`src/rtl/wisc_defs_pkg.sv`:
```
// Shared WISC definitions: opcodes, NOP encoding and fetch-stage state encoding.
package wisc_defs_pkg;

  localparam logic [3:0]  OP_HLT    = 4'hF;
  localparam logic [15:0] NOP_INSTR = 16'h0000;

  typedef enum logic [1:0] {
    ST_RUN    = 2'd0,
    ST_MISS   = 2'd1,
    ST_HALTED = 2'd2
  } fetch_state_e;

endpackage

```
`src/rtl/pc_reg.sv`:
```
// Program counter register: async active-high reset to RESET_PC, loads d when we is set.
module pc_reg #(
  parameter int          AWIDTH   = 16,
  parameter logic [15:0] RESET_PC = 16'h0000
) (
  input  logic              clk,
  input  logic              rst,
  input  logic              we,
  input  logic [AWIDTH-1:0] d,
  output logic [AWIDTH-1:0] q
);

  // PC storage; holds its value whenever we is low.
  always_ff @(posedge clk or posedge rst) begin
    if (rst)     q <= AWIDTH'(RESET_PC);
    else if (we) q <= d;
  end

endmodule

```
`src/rtl/fetch_stage.sv`:
```
// WISC IF stage: PC, IF/ID register, miss bubbles, freezes, ID redirects and HLT detection.
// Optional macro FETCH_PERF_CNT_EN adds fetch_count and icache_stall_count outputs.
//
// state     | meaning
// ----------+-------------------------------------------------------------
// ST_RUN    | fetching normally, one instruction per unfrozen cycle
// ST_MISS   | I-cache miss outstanding, PC held, IF/ID fed bubbles
// ST_HALTED | HLT fetched, PC frozen, bubbles only; exits on reset alone
module fetch_stage
  import wisc_defs_pkg::*;
#(
  parameter int          DWIDTH   = 16,
  parameter int          AWIDTH   = 16,
  parameter logic [15:0] RESET_PC = 16'h0000
) (
  input  logic              clk,
  input  logic              rst,
  output logic [AWIDTH-1:0] instr_addr,
  input  logic [DWIDTH-1:0] instr_in,
  input  logic              icache_stall,
  input  logic              dcache_stall,
  input  logic              hazard_stall,
  input  logic              branch_taken,
  input  logic [AWIDTH-1:0] branch_target,
  output logic [DWIDTH-1:0] ifid_instr,
  output logic [AWIDTH-1:0] ifid_pc_plus2,
  output logic              ifid_valid,
`ifdef FETCH_PERF_CNT_EN
  output logic [31:0]       fetch_count,
  output logic [31:0]       icache_stall_count,
`endif
  output logic              halted
);

  fetch_state_e      state;
  logic [AWIDTH-1:0] pc;
  logic [AWIDTH-1:0] pc_plus2;
  logic [AWIDTH-1:0] pc_next;
  logic              pc_we;
  logic              freeze;
  logic              is_halted;
  logic              do_redirect;
  logic              do_bubble;
  logic              do_fetch;
  logic              is_hlt;

  assign instr_addr = pc;
  assign pc_plus2   = pc + AWIDTH'(2);
  assign freeze     = dcache_stall | hazard_stall;
  assign is_halted  = (state == ST_HALTED);
  assign is_hlt     = (instr_in[DWIDTH-1 -: 4] == OP_HLT);

  // Resolve the per-cycle action in priority order: freeze, redirect, miss, fetch.
  always_comb begin
    do_redirect = 1'b0;
    do_bubble   = 1'b0;
    do_fetch    = 1'b0;
    pc_we       = 1'b0;
    pc_next     = pc;
    if (!freeze) begin
      if (is_halted) begin
        do_bubble = 1'b1;
      end else if (branch_taken) begin
        do_redirect = 1'b1;
        pc_we       = 1'b1;
        pc_next     = branch_target & ~AWIDTH'(1);
      end else if (icache_stall) begin
        do_bubble = 1'b1;
      end else begin
        do_fetch = 1'b1;
        // HLT stays at its own address so the PC freezes on it.
        if (!is_hlt) begin
          pc_we   = 1'b1;
          pc_next = pc_plus2;
        end
      end
    end
  end

  pc_reg #(
    .AWIDTH  (AWIDTH),
    .RESET_PC(RESET_PC)
  ) u_pc_reg (
    .clk(clk),
    .rst(rst),
    .we (pc_we),
    .d  (pc_next),
    .q  (pc)
  );

  // Fetch FSM together with the IF/ID register and the registered halted flag.
  always_ff @(posedge clk or posedge rst) begin
    if (rst) begin
      state         <= ST_RUN;
      halted        <= 1'b0;
      ifid_instr    <= DWIDTH'(NOP_INSTR);
      ifid_pc_plus2 <= '0;
      ifid_valid    <= 1'b0;
    end else if (do_redirect) begin
      state         <= ST_RUN;
      ifid_instr    <= DWIDTH'(NOP_INSTR);
      ifid_valid    <= 1'b0;
    end else if (do_bubble) begin
      if (!is_halted) state <= ST_MISS;
      ifid_instr    <= DWIDTH'(NOP_INSTR);
      ifid_valid    <= 1'b0;
    end else if (do_fetch) begin
      ifid_instr    <= instr_in;
      ifid_pc_plus2 <= pc_plus2;
      ifid_valid    <= 1'b1;
      if (is_hlt) begin
        state  <= ST_HALTED;
        halted <= 1'b1;
      end else begin
        state  <= ST_RUN;
      end
    end
  end

`ifdef FETCH_PERF_CNT_EN
  logic miss_cycle;
  assign miss_cycle = !freeze && !is_halted && ((state == ST_MISS) || icache_stall);

  // Saturating performance counters; neither moves once halted.
  always_ff @(posedge clk or posedge rst) begin
    if (rst) begin
      fetch_count        <= '0;
      icache_stall_count <= '0;
    end else if (!is_halted) begin
      if (do_fetch && (fetch_count != 32'hFFFF_FFFF))
        fetch_count <= fetch_count + 32'd1;
      if (miss_cycle && (icache_stall_count != 32'hFFFF_FFFF))
        icache_stall_count <= icache_stall_count + 32'd1;
    end
  end
`endif

endmodule

```
`config.mk`:
```
export PLATFORM = asap7
export DESIGN_NAME = fetch_stage
export DESIGN_NICKNAME = d
export VERILOG_FILES = /design/src/rtl/wisc_defs_pkg.sv /design/src/rtl/pc_reg.sv /design/src/rtl/fetch_stage.sv
export SDC_FILE = /design/constraint.sdc
export NUM_CORES = 1
export LEC_CHECK = 0
export ABC_AREA = 1
export BUFFER_PORTS_ARGS = -buffer_cell BUFx2_ASAP7_75t_R
export CORE_UTILIZATION = 50
export CORNER = BC
export CTS_BUF_LIST = BUFx8_ASAP7_75t_R BUFx16f_ASAP7_75t_R
export CTS_CLUSTER_DIAMETER = 25
export DETAILED_ROUTE_END_ITERATION = 6
export PLACE_DENSITY = 0.77
export SLEW_MARGIN = 10
export SYNTH_ARGS = -nofsm -noshare
export SYNTH_HDL_FRONTEND = slang
export SYNTH_SLANG_ARGS = --single-unit
export TNS_END_PERCENT = 50
```
`constraint.sdc`:
```
# times in ps, capacitances in fF
create_clock -name clk -period 190 [get_ports clk]
set_input_delay 9.5 -clock clk [delete_from_list [all_inputs] [get_ports clk]]
set_output_delay 9.5 -clock clk [all_outputs]
set_load 1 [all_outputs]
```
`asap7_excerpts/config.mk`:
```
# Some lines of asap7/config.mk
# A value set with ?= is a default, which the design's own settings replace.
export DONT_USE_CELLS          = *x1p*_ASAP7* *xp*_ASAP7*
export DONT_USE_CELLS          += SDF* ICG*
export IO_PLACER_H             ?= M4
export IO_PLACER_V             ?= M5
export MIN_ROUTING_LAYER       ?= M2
export MIN_CLK_ROUTING_LAYER   ?= M4
export MAX_ROUTING_LAYER       ?= M7
```
`asap7_excerpts/tech.lef`:
```
# Some lines of asap7/lef/asap7_tech_1x_201209.lef
LAYER M2
  TYPE ROUTING ;
  DIRECTION HORIZONTAL ;
  WIDTH 0.018 ;
  PITCH 0.045 0.036 ;
END M2
LAYER M3
  TYPE ROUTING ;
  DIRECTION VERTICAL ;
  PITCH 0.036 ;
  WIDTH 0.018 ;
END M3
LAYER M4
  TYPE ROUTING ;
  DIRECTION HORIZONTAL ;
  PITCH 0.048 ;
  WIDTH 0.024 ;
END M4
LAYER M5
  TYPE ROUTING ;
  DIRECTION VERTICAL ;
  PITCH 0.048 ;
  WIDTH 0.024 ;
END M5
LAYER M6
  TYPE ROUTING ;
  DIRECTION HORIZONTAL ;
  PITCH 0.064 ;
  WIDTH 0.032 ;
END M6
LAYER M7
  TYPE ROUTING ;
  DIRECTION VERTICAL ;
  PITCH 0.064 ;
  WIDTH 0.032 ;
  TYPE ROUTING ;
  DIRECTION VERTICAL ;
END M7
# Some lines of asap7/lef/asap7sc7p5t_28_R_1x_220121a.lef
SITE asap7sc7p5t
  CLASS CORE ;
  SIZE 0.054 BY 0.270 ;
END asap7sc7p5t
```
`asap7_excerpts/setRC.tcl`:
```
# Some lines of asap7/setRC.tcl
# Resistance in kohm and capacitance in fF, per um of wire. Final timing uses extracted values instead.
set_layer_rc -layer M2 -resistance 4.62311E-02 -capacitance 1.84542E-01
set_layer_rc -layer M3 -resistance 3.63251E-02 -capacitance 1.53955E-01
set_layer_rc -layer M4 -resistance 2.03083E-02 -capacitance 1.89434E-01
set_layer_rc -layer M5 -resistance 1.93005E-02 -capacitance 1.71593E-01
set_layer_rc -layer M6 -resistance 1.18619E-02 -capacitance 1.76146E-01
set_layer_rc -layer M7 -resistance 1.25311E-02 -capacitance 1.47030E-01
set_wire_rc -signal -resistance 3.23151E-02 -capacitance 1.73323E-01
set_wire_rc -clock -resistance 5.13971E-02 -capacitance 1.44549E-01
```
`asap7_excerpts/cells.lib`:
```
/* Excerpt of the cell library that the flow read, with its values unchanged. Cells: for some kinds
   of gate, the type with the most instances after synthesis (run 1). Some cells of the worst setup
   path after layout (run 1) are included. Delay tables are given for some arcs of that path, cut to
   the rows and columns near its slews and loads. Where several tables fit an arc's edges, the
   slowest sets its delay; tables that set no delay on this path are left out. Further tables are
   examples, with their first few index points only. All files have the units and conditions of the
   first. Other cells, attributes and tables are omitted. */
/* asap7/lib/NLDM/asap7sc7p5t_INVBUF_RVT_FF_nldm_220122.lib.gz */
library (asap7sc7p5t_INVBUF_RVT_FF_nldm_211120) {
  delay_model : table_lookup;
  capacitive_load_unit (1,ff);
  leakage_power_unit : "1pW";
  time_unit : "1ps";
  voltage_unit : "1V";
  input_threshold_pct_fall : 50;
  input_threshold_pct_rise : 50;
  nom_temperature : 0;
  nom_voltage : 0.77;
  output_threshold_pct_fall : 50;
  output_threshold_pct_rise : 50;
  slew_lower_threshold_pct_fall : 10;
  slew_lower_threshold_pct_rise : 10;
  slew_upper_threshold_pct_fall : 90;
  slew_upper_threshold_pct_rise : 90;
  operating_conditions (PVT_0P77V_0C) {
    process : 1;
    temperature : 0;
    voltage : 0.77;
  }
  lu_table_template (delay_template_7x7_x1) {
    variable_1 : input_net_transition;
    variable_2 : total_output_net_capacitance;
  }
  power_lut_template (power_template_7x7_x1) {
    variable_1 : input_transition_time;
    variable_2 : total_output_net_capacitance;
  }
  cell (BUFx6f_ASAP7_75t_R) {
    area : 0.1458;
    pin (Y) {
      direction : output;
      function : "A";
      timing () {
        related_pin : "A";
        timing_sense : positive_unate;
        timing_type : combinational;
        cell_rise (delay_template_7x7_x1) {
          index_1 ("20, 40");
          index_2 ("5.76, 11.52, 23.04");
          values ( \
            "17.0001, 19.9247, 25.3504", \
            "20.5212, 23.5191, 28.9429" \
          );
        }
      }
    }
    pin (A) {
      direction : input;
      capacitance : 1.33316;
    }
  }
  cell (INVx1_ASAP7_75t_R) {
    area : 0.04374;
    leakage_power () {
      value : 32.6162;
    }
    pin (Y) {
      direction : output;
      function : "!A";
      timing () {
        related_pin : "A";
        timing_sense : negative_unate;
        timing_type : combinational;
        cell_rise (delay_template_7x7_x1) {
          index_1 ("10, 20");
          index_2 ("2.88, 5.76");
          values ( \
            "12.5882, 20.1878", \
            "16.0743, 23.6779" \
          );
        }
      }
      internal_power () {
        related_pin : "A";
        rise_power (power_template_7x7_x1) {
          index_1 ("5, 10");
          index_2 ("0.72, 1.44");
          values ( \
            "0.156114, 0.160783", \
            "0.150311, 0.153121" \
          );
        }
      }
    }
    pin (A) {
      direction : input;
      capacitance : 0.683716;
    }
  }
}
/* asap7/lib/NLDM/asap7sc7p5t_OA_RVT_FF_nldm_211120.lib.gz */
library (asap7sc7p5t_OA_RVT_FF_nldm_211120) {
  lu_table_template (delay_template_7x7_x1) {
    variable_1 : input_net_transition;
    variable_2 : total_output_net_capacitance;
  }
  cell (OAI21x1_ASAP7_75t_R) {
    area : 0.11664;
    pin (Y) {
      direction : output;
      function : "(!A1 * !A2) + (!B)";
      timing () {
        related_pin : "B";
        timing_sense : negative_unate;
        timing_type : combinational;
        when : "(!A1 * A2)";
        cell_rise (delay_template_7x7_x1) {
          index_1 ("5, 10, 20");
          index_2 ("0.72, 1.44");
          values ( \
            "4.5153, 5.54415", \
            "5.77036, 7.0775", \
            "7.50921, 9.28714" \
          );
        }
        cell_fall (delay_template_7x7_x1) {
          index_1 ("20, 40");
          index_2 ("1.44, 2.88, 5.76");
          values ( \
            "11.7389, 15.2334, 21.1872", \
            "14.8063, 19.3571, 26.8192" \
          );
        }
      }
    }
    pin (A1) {
      direction : input;
      capacitance : 1.23921;
    }
    pin (A2) {
      direction : input;
      capacitance : 1.07892;
    }
    pin (B) {
      direction : input;
      capacitance : 1.37889;
    }
  }
}
/* asap7/lib/NLDM/asap7sc7p5t_SIMPLE_RVT_FF_nldm_211120.lib.gz */
library (asap7sc7p5t_SIMPLE_RVT_FF_nldm_250407) {
  lu_table_template (delay_template_7x7) {
    variable_1 : input_net_transition;
    variable_2 : total_output_net_capacitance;
  }
  cell (AND3x1_ASAP7_75t_R) {
    area : 0.08748;
    pin (Y) {
      direction : output;
      function : "(A * B * C)";
      timing () {
        related_pin : "A";
        timing_sense : positive_unate;
        timing_type : combinational;
        cell_rise (delay_template_7x7) {
          index_1 ("5, 10, 20, 40");
          index_2 ("1.44, 2.88, 5.76");
          values ( \
            "18.6404, 23.0903, 31.0843", \
            "19.9042, 24.3472, 32.3537", \
            "22.4517, 26.9087, 34.9106", \
            "25.891, 30.4629, 38.6268" \
          );
        }
      }
    }
    pin (A) {
      direction : input;
      capacitance : 0.653322;
    }
    pin (B) {
      direction : input;
      capacitance : 0.612447;
    }
    pin (C) {
      direction : input;
      capacitance : 0.645417;
    }
  }
  cell (NAND2x1_ASAP7_75t_R) {
    area : 0.08748;
    pin (Y) {
      direction : output;
      function : "(!A) + (!B)";
      timing () {
        related_pin : "B";
        timing_sense : negative_unate;
        timing_type : combinational;
        cell_fall (delay_template_7x7) {
          index_1 ("20, 40");
          index_2 ("1.44, 2.88");
          values ( \
            "9.95867, 13.8238", \
            "12.2779, 17.3905" \
          );
        }
      }
    }
    pin (A) {
      direction : input;
      capacitance : 1.07898;
    }
    pin (B) {
      direction : input;
      capacitance : 1.08055;
    }
  }
  cell (NOR2x1_ASAP7_75t_R) {
    area : 0.08748;
    cell_leakage_power : 45.8729;
    leakage_power () {
      value : 45.8729;
    }
    pin (Y) {
      direction : output;
      function : "(!A * !B)";
    }
    pin (A) {
      direction : input;
      capacitance : 1.08944;
    }
    pin (B) {
      direction : input;
      capacitance : 1.10419;
    }
  }
}
/* asap7/lib/NLDM/asap7sc7p5t_SEQ_RVT_FF_nldm_220123.lib */
library (asap7sc7p5t_SEQ_RVT_FF_nldm_220123) {
  lu_table_template (delay_template_7x7) {
    variable_1 : input_net_transition;
    variable_2 : total_output_net_capacitance;
  }
  power_lut_template (passive_power_template_7x1) {
    variable_1 : input_transition_time;
  }
  cell (DFFASRHQNx1_ASAP7_75t_R) {
    area : 0.37908;
    leakage_power () {
      value : 190.671;
    }
    pin (QN) {
      direction : output;
      function : "IQN";
      timing () {
        related_pin : "CLK";
        timing_sense : non_unate;
        timing_type : rising_edge;
        cell_fall (delay_template_7x7) {
          index_1 ("5, 10, 20");
          index_2 ("1.44, 2.88, 5.76");
          values ( \
            "40.4407, 46.7566, 56.3899", \
            "41.9779, 48.2945, 57.9249", \
            "44.7739, 51.0991, 60.73" \
          );
        }
      }
    }
    pin (CLK) {
      direction : input;
      capacitance : 0.503152;
      internal_power () {
        when : "(!D * !RESETN * !SETN * !QN)";
        rise_power (passive_power_template_7x1) {
          index_1 ("5, 10, 20");
          values ( \
            "0.3345, 0.32966, 0.324972" \
          );
        }
      }
    }
    pin (D) {
      direction : input;
      capacitance : 0.623429;
    }
    pin (RESETN) {
      direction : input;
      capacitance : 0.802909;
    }
    pin (SETN) {
      direction : input;
      capacitance : 1.16446;
    }
    ff (IQN,IQNN) {
      clear : "!SETN";
      clocked_on : "CLK";
      next_state : "!D";
      preset : "!RESETN";
    }
  }
}
```
### Yosys cells after proc, flatten, opt, wreduce, memory -nomap -nowiden

Cells that the tools add are included.

* register bits after elaboration: 52
* bits in latches: 0
* RAM bits: 0
* memory bits (read-only): 0
* input port bits: 38
* output and inout bits: 50
* logic and storage cells: 52
* memories kept: 0

* $add $sub $neg: 1
* multipliers: 0
* divide/modulo/power cells: 0
* $lt $le $gt $ge: 0
* equal/unequal tests: 5
* shifts and indexed selects: 0
* mux-type cells: 30
* bitwise gates (word level): 5
* reduce and logical (&&, ||, !) cells: 5

Operators by type and width (number)
* 2-to-1 mux 16 bit: 6
* 2-to-1 mux 1 bit: 19
* adder 16 x 2 -> 16 bit (second input constant): 1
* 2-to-1 mux 2 bit: 5
* AND reduction 5 bit: 1
* equality test 4 bit (second input constant): 1
* NOT 1 bit: 4
* AND reduction 4 bit: 1
* inequality test 3 bit (second input constant): 1
* AND reduction 3 bit: 1
* nonzero test 3 bit: 1
* equality test 2 bit (second input constant): 1
* inequality test 2 x 1 -> 1 bit (second input constant): 1
* inequality test 2 bit (second input constant): 1
* AND reduction 2 bit: 1
* bitwise OR 1 bit: 1

### Longest topological paths before layout

Gate-level depths: netlist (run 1).

* word-level depth: 7
* depth in mapped cells: 8

### Modules after synthesis

Synthesis (run 1) repeated with hierarchy kept, for this count alone.

* cell total of the unflattened synthesis: 339
* area total of the unflattened synthesis: 47.283 um^2

Modules (own cells, without submodules)
* fetch_stage: instances 1, cells each 269, area an instance 36.348 um^2
* pc_reg: instances 1, cells each 70, area an instance 10.935 um^2

### Worst setup path before layout (run 1)

No wires, ideal clock.

* kind: register to register
* start point: reg state[0]
* end point: reg u_pc_reg.q[14]
* setup time: 15.1 ps
* data arrival time: 159.2 ps
* path slack: 15.7 ps
* stages on the path, launching flop included: 7
* cell sequence: DFFASRHQNx1 NAND2x1 NAND2x1 AOI21x1 BUFx4f OAI21x1 OAI21x1

* longest elaborated chain between the ends: 4

Ends and longest elaborated chain
* from (decl): RTL line fetch_stage.sv:35 `fetch_state_e state;`
* from (signal assigned): RTL line fetch_stage.sv:94 `state <= ST_RUN;`
* from (signal assigned): RTL line fetch_stage.sv:100 `state <= ST_RUN;`
* from (signal assigned): RTL line fetch_stage.sv:104 `if (!is_halted) state <= ST_MISS;`
* equality test 2 bit *: RTL line fetch_stage.sv:50 `assign is_halted = (state == ST_HALTED);`
* 2-to-1 mux 1 bit: RTL line fetch_stage.sv:61 `if (is_halted) begin`
* 2-to-1 mux 1 bit: RTL line fetch_stage.sv:60 `if (!freeze) begin`
* AND reduction 5 bit (no source line) *
* to (signal assigned): RTL line pc_reg.sv:15 `if (rst) q <= AWIDTH'(RESET_PC);`
* to (decl): RTL line pc_reg.sv:10 `output logic [AWIDTH-1:0] q`

Mark *: on every way between the ends. The rest lies on a longest branch, timed or not.
A chain may end at the register's enable or synchronous reset.

### Worst setup path after layout (run 1)

* start point: reg state[0]
* end point: reg ifid_pc_plus2[15]

* longest elaborated chain between the ends: 5

Ends and longest elaborated chain
* equality test 2 bit *: RTL line fetch_stage.sv:50
* 2-to-1 mux 1 bit: RTL line fetch_stage.sv:61
* 2-to-1 mux 1 bit: RTL line fetch_stage.sv:60
* NOT 1 bit (no source line)
* AND reduction 3 bit (no source line) *
* to (signal assigned): RTL line fetch_stage.sv:109 `ifid_pc_plus2 <= pc_plus2;`
* to (decl): RTL line fetch_stage.sv:26 `output logic [AWIDTH-1:0] ifid_pc_plus2,`

Marked as above.

### Use of the excerpt's cells after synthesis (run 1)

Cells by type
* INVx1: number 56, total area 2.449 um^2
* DFFASRHQNx1: number 50, total area 18.954 um^2
* NOR2x1: number 28, total area 2.449 um^2
* OAI21x1: number 25, total area 2.916 um^2
* NAND2x1: number 22, total area 1.925 um^2
* AND3x1: number 3, total area 0.262 um^2
* BUFx6f: number 2, total area 0.292 um^2
* other types (21): number 111, total area 12.306 um^2
* all cells: number 297, total area 41.553 um^2

### Worst setup path after layout (run 1), arc by arc

Extracted parasitics: loads include the wires, and delays are computed at the effective capacitance, not at the whole load.

* kind: register to register
* launch clock arrival: 36.9 ps

Arc by arc
* DFFASRHQNx1: pins CLK -> QN, edge in and out rise -> fall, input wire delay 0.0 ps, input slew 13.8 ps, load 2.40 fF, cell delay 47.2 ps
* NAND2x1: pins A -> Y, edge in and out fall -> rise, input wire delay 0.2 ps, input slew 24.8 ps, load 1.83 fF, cell delay 17.0 ps
* AND3x1: pins A -> Y, edge in and out rise -> rise, input wire delay 0.1 ps, input slew 19.4 ps, load 2.75 fF, cell delay 26.3 ps
* NAND2x1: pins B -> Y, edge in and out rise -> fall, input wire delay 0.1 ps, input slew 21.1 ps, load 1.45 fF, cell delay 10.1 ps
* INVx1: pins A -> Y, edge in and out fall -> rise, input wire delay 0.1 ps, input slew 13.0 ps, load 3.58 fF, cell delay 15.4 ps
* BUFx6f: pins A -> Y, edge in and out rise -> rise, input wire delay 0.2 ps, input slew 24.5 ps, load 19.85 fF, cell delay 21.8 ps
* OAI21x1: pins B -> Y, edge in and out rise -> fall, input wire delay 6.8 ps, input slew 33.0 ps, load 1.46 fF, cell delay 13.8 ps
* OAI21x1: pins B -> Y, edge in and out fall -> rise, input wire delay 0.1 ps, input slew 16.4 ps, load 0.68 fF, cell delay 6.8 ps

* data arrival time: 202.9 ps
* required time: 213.8 ps
* path slack: 11.0 ps

==> impl_metrics.json, run 1 <==
{
  "fillers": 451,
  "final_cells": 564,
  "p_leak_nw": 27.1,
  "critPathKind": "reg -> reg",
  "fin_tns_setup_ps": 0,
  "drt-initial-drc-count": 33,
  "yosysMostFrequentCell": "INVx1",
  "power.density_mw_per_mm2": 20500,
  "cts.clk_slew.worst_paths_ps": 14,
  "place_area_um2": 51.6,
  "port-buffer-count": 84,
  "final_net_count": 535,
  "slew_violations": 0,
  "p_sw_w": 0.000409,
  "wl_um": 865,
  "synth_top_area_share_pct": 45.6,
  "antenna_cells": 0,
  "row_count": 33,
  "grt_overflow": 0,
  "rsz0062_at_grt": "false",
  "numCtsBuffers": 5,
  "synthTopCellsByCount": "INVx1 (56), DFFASRHQNx1 (50), NOR2x1 (28), OAI21x1 (25), NAND2x1 (22)",
  "maxCapViolations": 0,
  "skew_ps": 2.41,
  "crit_path_end_kind": "flop",
  "drive_gt1_share_pct": 41.2,
  "io_pins": 88,
  "period_share_pct": 94.2,
  "synth_largest_area_cell": "DFFASRHQNx1",
  "die_x_um": 11.1,
  "min_period_ps": 179,
  "area_growth_pct": 37.2,
  "routed_via_density": 5.77,
  "seq_area_frac_synth_pct": 45.6,
  "setup_viol": 0,
  "design_area_um2": 57.0,
  "placedCellCount": 496,
  "cts_root_buffer": "BUFx8",
  "maxSlewHeadroom_pct": 77.8,
  "cts_sinks": 50,
  "syn_area_per_cell_um2": 0.140,
  "ys.flop_type": "DFFASRHQNx1",
  "avgRoutedWirePerCell_um": 1.53,
  "dp_hpwl_um": 625,
  "grt_pass1_wl_um": 1420,
  "grt.total_usage_pct": 8.88,
  "reg2reg_from": "state[0]",
  "grt_max_degree": 30,
  "power_frac_seq_pct": 38.3,
  "coreArea_um2": 80.8,
  "synthTopCellsByArea": "DFFASRHQNx1 (46%), OAI21x1 (7.0%), INVx1 (5.9%)",
  "fmax_mhz": 5590,
  "p_sw_share_pct": 35.0,
  "gp_congestion": 0.528,
  "ys_ff_latch": 50,
  "die_area_um2": 124,
  "status": "finished, final reports clean",
  "ys_warn_count": 1,
  "post_cts_resized": 0,
  "synth_area_um2": 41.6,
  "ys_async_sr_fraction_pct": 100,
  "min-delay-start": "dcache_stall",
  "critPathLaunchType": "flop",
  "dieHeight_um": 11.1,
  "internal_power_w": 0.000759,
  "critical_path_required_ps": 214,
  "ant_nets": 0,
  "drc_errors": 0,
  "synth.distinct_cells": 28,
  "initial_utilization_pct": 51.4,
  "clk_latency_ps": 38,
  "first_pass_iters": 2,
  "arrival_ps": 203,
  "clockPowerShare_pct": 21.7,
  "num_vias": 3256,
  "hp-class": "in -> reg",
  "tightest_slew_ps": 70.9,
  "finalHoldViolCount": 0,
  "cp_max_fo": 25,
  "synth_cells": 297,
  "cts_tree": "built",
  "clockBufferDepth": 2,
  "crit_start": "state[0]",
  "ir_drop_mv": 6.73,
  "grt_pass1_vias": 3183,
  "combPwrFrac_pct": 40.0,
  "htree_num_levels": 2
}
per-layer routing:
layer | share of wire [%] | wire length [um] | track usage, %
M7 | 0 | 0 | 0
M6 | 0 | 0 | 0
M5 | 5.0 | 43 | 2.95
M4 | 11 | 91 | 3.40
M3 | 49 | 428 | 18.3
M2 | 35 | 301 | 18.8
power by group through the flow:
| stage | logic (W) | clock network (W) | registers (W) |
|---|---|---|---|
| global placement | 0.000436 | 0 | 0.000454 |
| finish | 0.000467 | 0.000254 | 0.000447 |
| detailed placement | 0.000440 | 0 | 0.000455 |
| CTS | 0.000469 | 0.000256 | 0.000448 |
| floorplan | 0.000306 | 0 | 0.000455 |
| global route | 0.000490 | 0.000266 | 0.000452 |
critical path, stage by stage (launching register included):
cell and delay, ps:
DFFASRHQNx1 47, NAND2x1 17, AND3x1 26, NAND2x1 10
INVx1 15, BUFx6f 22, OAI21x1 14, OAI21x1 7
sequential cells by signal, indices dropped and copies added, names as in the netlist:
register	cells
u_pc_reg.q	15
halted	1
ifid_instr	16
state	2
ifid_pc_plus2	15
ifid_valid	1
timing repair:
| action | in CTS | in global routing |
|---|---|---|
| hold buffers | 60 | 0 |
| endpoints found under the hold margin | 62 | 0 |
| setup buffers | 0 | 0 |
logic make-up after synthesis:
family	count (synthesis)	synth area share, %
xor gates and xnor gates	8	3.09
buffers and inverters	72	9.68
AOI/OAI and AO/OA	77	20.8
DFF	50	45.6
other	2	0.211
and+or+nand+nor	88	20.6
path summary, 6_finish.rpt:
| kind | to | cells past startpoint | slack [ps] |
|---|---|---|---|
| max | ifid_pc_plus2[15] | 7 | 11 |
| max in group asynchronous | ifid_pc_plus2[9] | 4 | 162 |
| min in group asynchronous | ifid_instr[4] | 4 | 5 |
| max reg2reg | ifid_pc_plus2[15] | 7 | 11 |
| min | state[1] | 3 | 0.9 |
| min reg2reg | ifid_pc_plus2[15] | 1 | 39 |
cells in the final DEF, fill, tap and decap left out:
| cell | synthesis | layout |
|---|---|---|
| BUFx2 | 6 | 144 |
| INVx1 | 56 | 58 |
| DFFASRHQNx1 | 50 | 50 |
| TIEHIx1 | 1 | 50 |
| NOR2x1 | 28 | 28 |
| OAI21x1 | 25 | 25 |
| NAND2x1 | 22 | 22 |
| AO21x1 | 21 | 21 |
| AND2x2 | 18 | 18 |
| AO22x1 | 16 | 16 |
| AOI21x1 | 13 | 13 |
| NAND2x2 | 10 | 10 |
| BUFx3 | 3 | 10 |
| XOR2x2 | 8 | 8 |
| BUFx8 | 0 | 5 |
| AND3x1 | 3 | 3 |
| INVx2 | 2 | 2 |
| NOR2x2 | 2 | 2 |
| OR2x2 | 2 | 2 |
| TIELOx1 | 1 | 2 |
| BUFx6f | 2 | 2 |
| INVx4 | 1 | 1 |
| NAND3x1 | 1 | 1 |
| AOI211x1 | 1 | 1 |
| NOR3x1 | 1 | 1 |
| OR3x1 | 1 | 1 |
| AO32x1 | 1 | 1 |
| INVx3 | 0 | 1 |
per-stage QoR:
step                      hold WS (ps)  power (W)  util [%]  setup WS, ps
after floorplan                   11.4   0.000761         -          15.7
after global placement            23.0   0.000890      63.8          14.6
after detailed placement          23.4   0.000895      63.8          12.7
after CTS                        0.327    0.00117      70.5          11.1
after global routing              1.31    0.00121      70.5          4.39
final                            0.931    0.00117      70.5          11.0
cell type report:
| class | instances | area (um2) | area share [%] |
|---|---|---|---|
| clock inverter | 3 | 0.160 | 0.281 |
| tap | 66 | 1.92 | 3.38 |
| inverter | 59 | 2.65 | 4.66 |
| sequential | 50 | 19.0 | 33.3 |
| tie | 52 | 2.27 | 3.99 |
| clock buffer | 5 | 0.875 | 1.53 |
| multi-input combinational | 173 | 18.5 | 32.4 |
| timing repair buffer | 156 | 11.7 | 20.5 |
Note: power is estimated with default switching activity, not from simulation.
==> run 2, diff against run 1 <==
==> constraint.sdc (replaced) <==
# times in ps, capacitances in fF
create_clock -name clk -period 190 [get_ports clk]
set_input_delay 28.5 -clock clk [delete_from_list [all_inputs] [get_ports clk]]
set_output_delay 28.5 -clock clk [all_outputs]
set_load 1 [all_outputs]
==> impl_metrics.json, run 2 (same netlist as run 1, synthesis figures left out) <==
{
  "status": "finished, final reports clean",
  "combPwrFrac_pct": 38.0,
  "drive_gt1_share_pct": 33.2,
  "critical_path_required_ps": 222,
  "postCtsHoldBufs": 0,
  "die_x_um": 11.1,
  "p_sw_w": 0.000407,
  "crit_slowest_cell": "DFFASRHQNx1",
  "max_stage_delay_ps": 49,
  "initial_utilization_pct": 51.4,
  "crit_path_end_kind": "flop",
  "power_frac_seq_pct": 39.1,
  "critPathBufInv": 0,
  "min_period_ps": 182,
  "hp-class": "in -> reg",
  "num_vias": 2948,
  "r2r_end": "ifid_pc_plus2[15]",
  "dp_hpwl_um": 626,
  "cts.clk_slew.worst_paths_ps": 15,
  "critPathTopFamily": "simple AND/OR/NAND/NOR gates",
  "routed_via_density": 5.86,
  "setup_viol": 0,
  "min_to": "ifid_instr[4]",
  "critPathLaunchType": "flop",
  "cts_tree": "built",
  "clockPowerShare_pct": 22.9,
  "min-delay-start": "instr_in[4]",
  "p_sw_share_pct": 35.5,
  "slew_violations": 0,
  "drc_errors": 0,
  "reg_top3": "ifid_instr x16, ifid_pc_plus2 x15, u_pc_reg.q x15",
  "antenna_cells": 0,
  "numCtsBuffers": 5,
  "reg2reg_from": "u_pc_reg.q[1]",
  "port-buffer-count": 84,
  "area_growth_pct": 26.5,
  "htree_num_levels": 2,
  "grt_max_degree": 30,
  "final_net_count": 474,
  "ff2ff_path_depth": 7,
  "avgRoutedWirePerCell_um": 1.60,
  "die_area_um2": 124,
  "rsz0062_at_grt": "false",
  "power.density_mw_per_mm2": 21800,
  "finalHoldViolCount": 0,
  "fin_util_pct": 65.0,
  "clockBufferDepth": 2,
  "largest_reg_flops": 16,
  "drt-initial-drc-count": 30,
  "grt_overflow": 0,
  "internal_power_w": 0.000738,
  "ir_drop_mv": 5.27,
  "final_common_cell": "BUFx2",
  "first_pass_iters": 3,
  "p_leak_nw": 24.5,
  "fmax_mhz": 5500,
  "regMostFlops": "ifid_instr",
  "post_cts_resized": 0,
  "tightest_slew_ps": 70.7,
  "dieHeight_um": 11.1,
  "grt_pass1_wl_um": 1320,
  "postCtsSetupRepairBufs": 0,
  "skew_ps": 3.28,
  "grt_pass1_vias": 2884,
  "period_share_pct": 95.8,
  "cts_sinks": 50,
  "whs_path_depth": 2,
  "critPathKind": "reg -> reg",
  "cts_root_buffer": "BUFx8",
  "crit_chain": "NOR2x1 -> NAND2x2 -> NOR2x1 -> NAND2x1 -> NOR2x1 -> OAI21x1 -> OAI21x1",
  "fillers": 477,
  "maxSlewHeadroom_pct": 77.9,
  "reg2reg_slack_ps": 8,
  "gp_congestion": 0.527,
  "maxCapViolations": 0,
  "total_power_w": 0.00114,
  "ant_nets": 0,
  "cp_max_fo": 4,
  "coreArea_um2": 80.8,
  "regArea_um2": 19.0,
  "wl_um": 803,
  "row_count": 33,
  "clk_latency_ps": 39,
  "cp_common_cell": "NOR2x1",
  "fin_tns_setup_ps": 0,
  "io_pins": 88,
  "grt.total_usage_pct": 8.35,
  "multi_input_area_um2": 18.5,
  "arrival_ps": 214,
  "layout_common_cells": "BUFx2 (84), INVx1 (57), DFFASRHQNx1 (50), TIEHIx1 (50), NOR2x1 (28)"
}
## run 2: changes by cell type in the layout (fill, tap and decap cells not counted), sizes merged
cell  change
BUF      -61
## run 2: worst max path at each step
stage                  startpoint                 to  slack (ps)  cells after the start
floorplan                state[0]     u_pc_reg.q[14]          16                      6
global placement    u_pc_reg.q[1]  ifid_pc_plus2[15]          13                      7
detailed placement  u_pc_reg.q[1]  ifid_pc_plus2[15]          12                      7
CTS                 u_pc_reg.q[1]  ifid_pc_plus2[15]          10                      7
global route        u_pc_reg.q[1]  ifid_pc_plus2[15]         0.5                      7
finish              u_pc_reg.q[1]  ifid_pc_plus2[15]           8                      7
## run 2: through the flow
stage                     hold WS, ps  area [um2]  cells  setup WS [ps]
after floorplan                  30.4        43.7    347           15.7
after global placement           38.1        51.5    495           13.5
after detailed placement         38.4        51.5    495           12.2
after CTS                       0.955        52.6    503           9.58
after global routing            0.949        52.6    503          0.504
final                           0.665        52.6    503           8.03
## run 2: power by group through the flow
stage	Sequential, W	Combinational, W	Clock (W)
floorplan	0.000455	0.000306	0
global placement	0.000454	0.000433	0
global route	0.000451	0.000459	0.000276
CTS	0.000448	0.000439	0.000265
detailed placement	0.000455	0.000437	0
finish	0.000447	0.000435	0.000262
## run 2: area by class of cell
cell class | count | area share (%)
Inverter | 59 | 5.05
Clock buffer | 5 | 1.66
Tie cell | 52 | 4.33
Multi-Input combinational cell | 173 | 35.2
Sequential cell | 50 | 36.1
Clock inverter | 3 | 0.388
Tap cell | 66 | 3.66
Timing Repair Buffer | 95 | 13.7
## run 2: routing by layer
metal	vias to the layer above	wire length, um	share of wire [%]	GRT usage [%]
M1	1144	-	-	-
M2	1582	286	36	17.8
M3	168	377	47	16.4
M4	54	89	11	3.30
M5	0	49	6.1	3.60
M6	0	0	0	0
M7	-	0	0	0
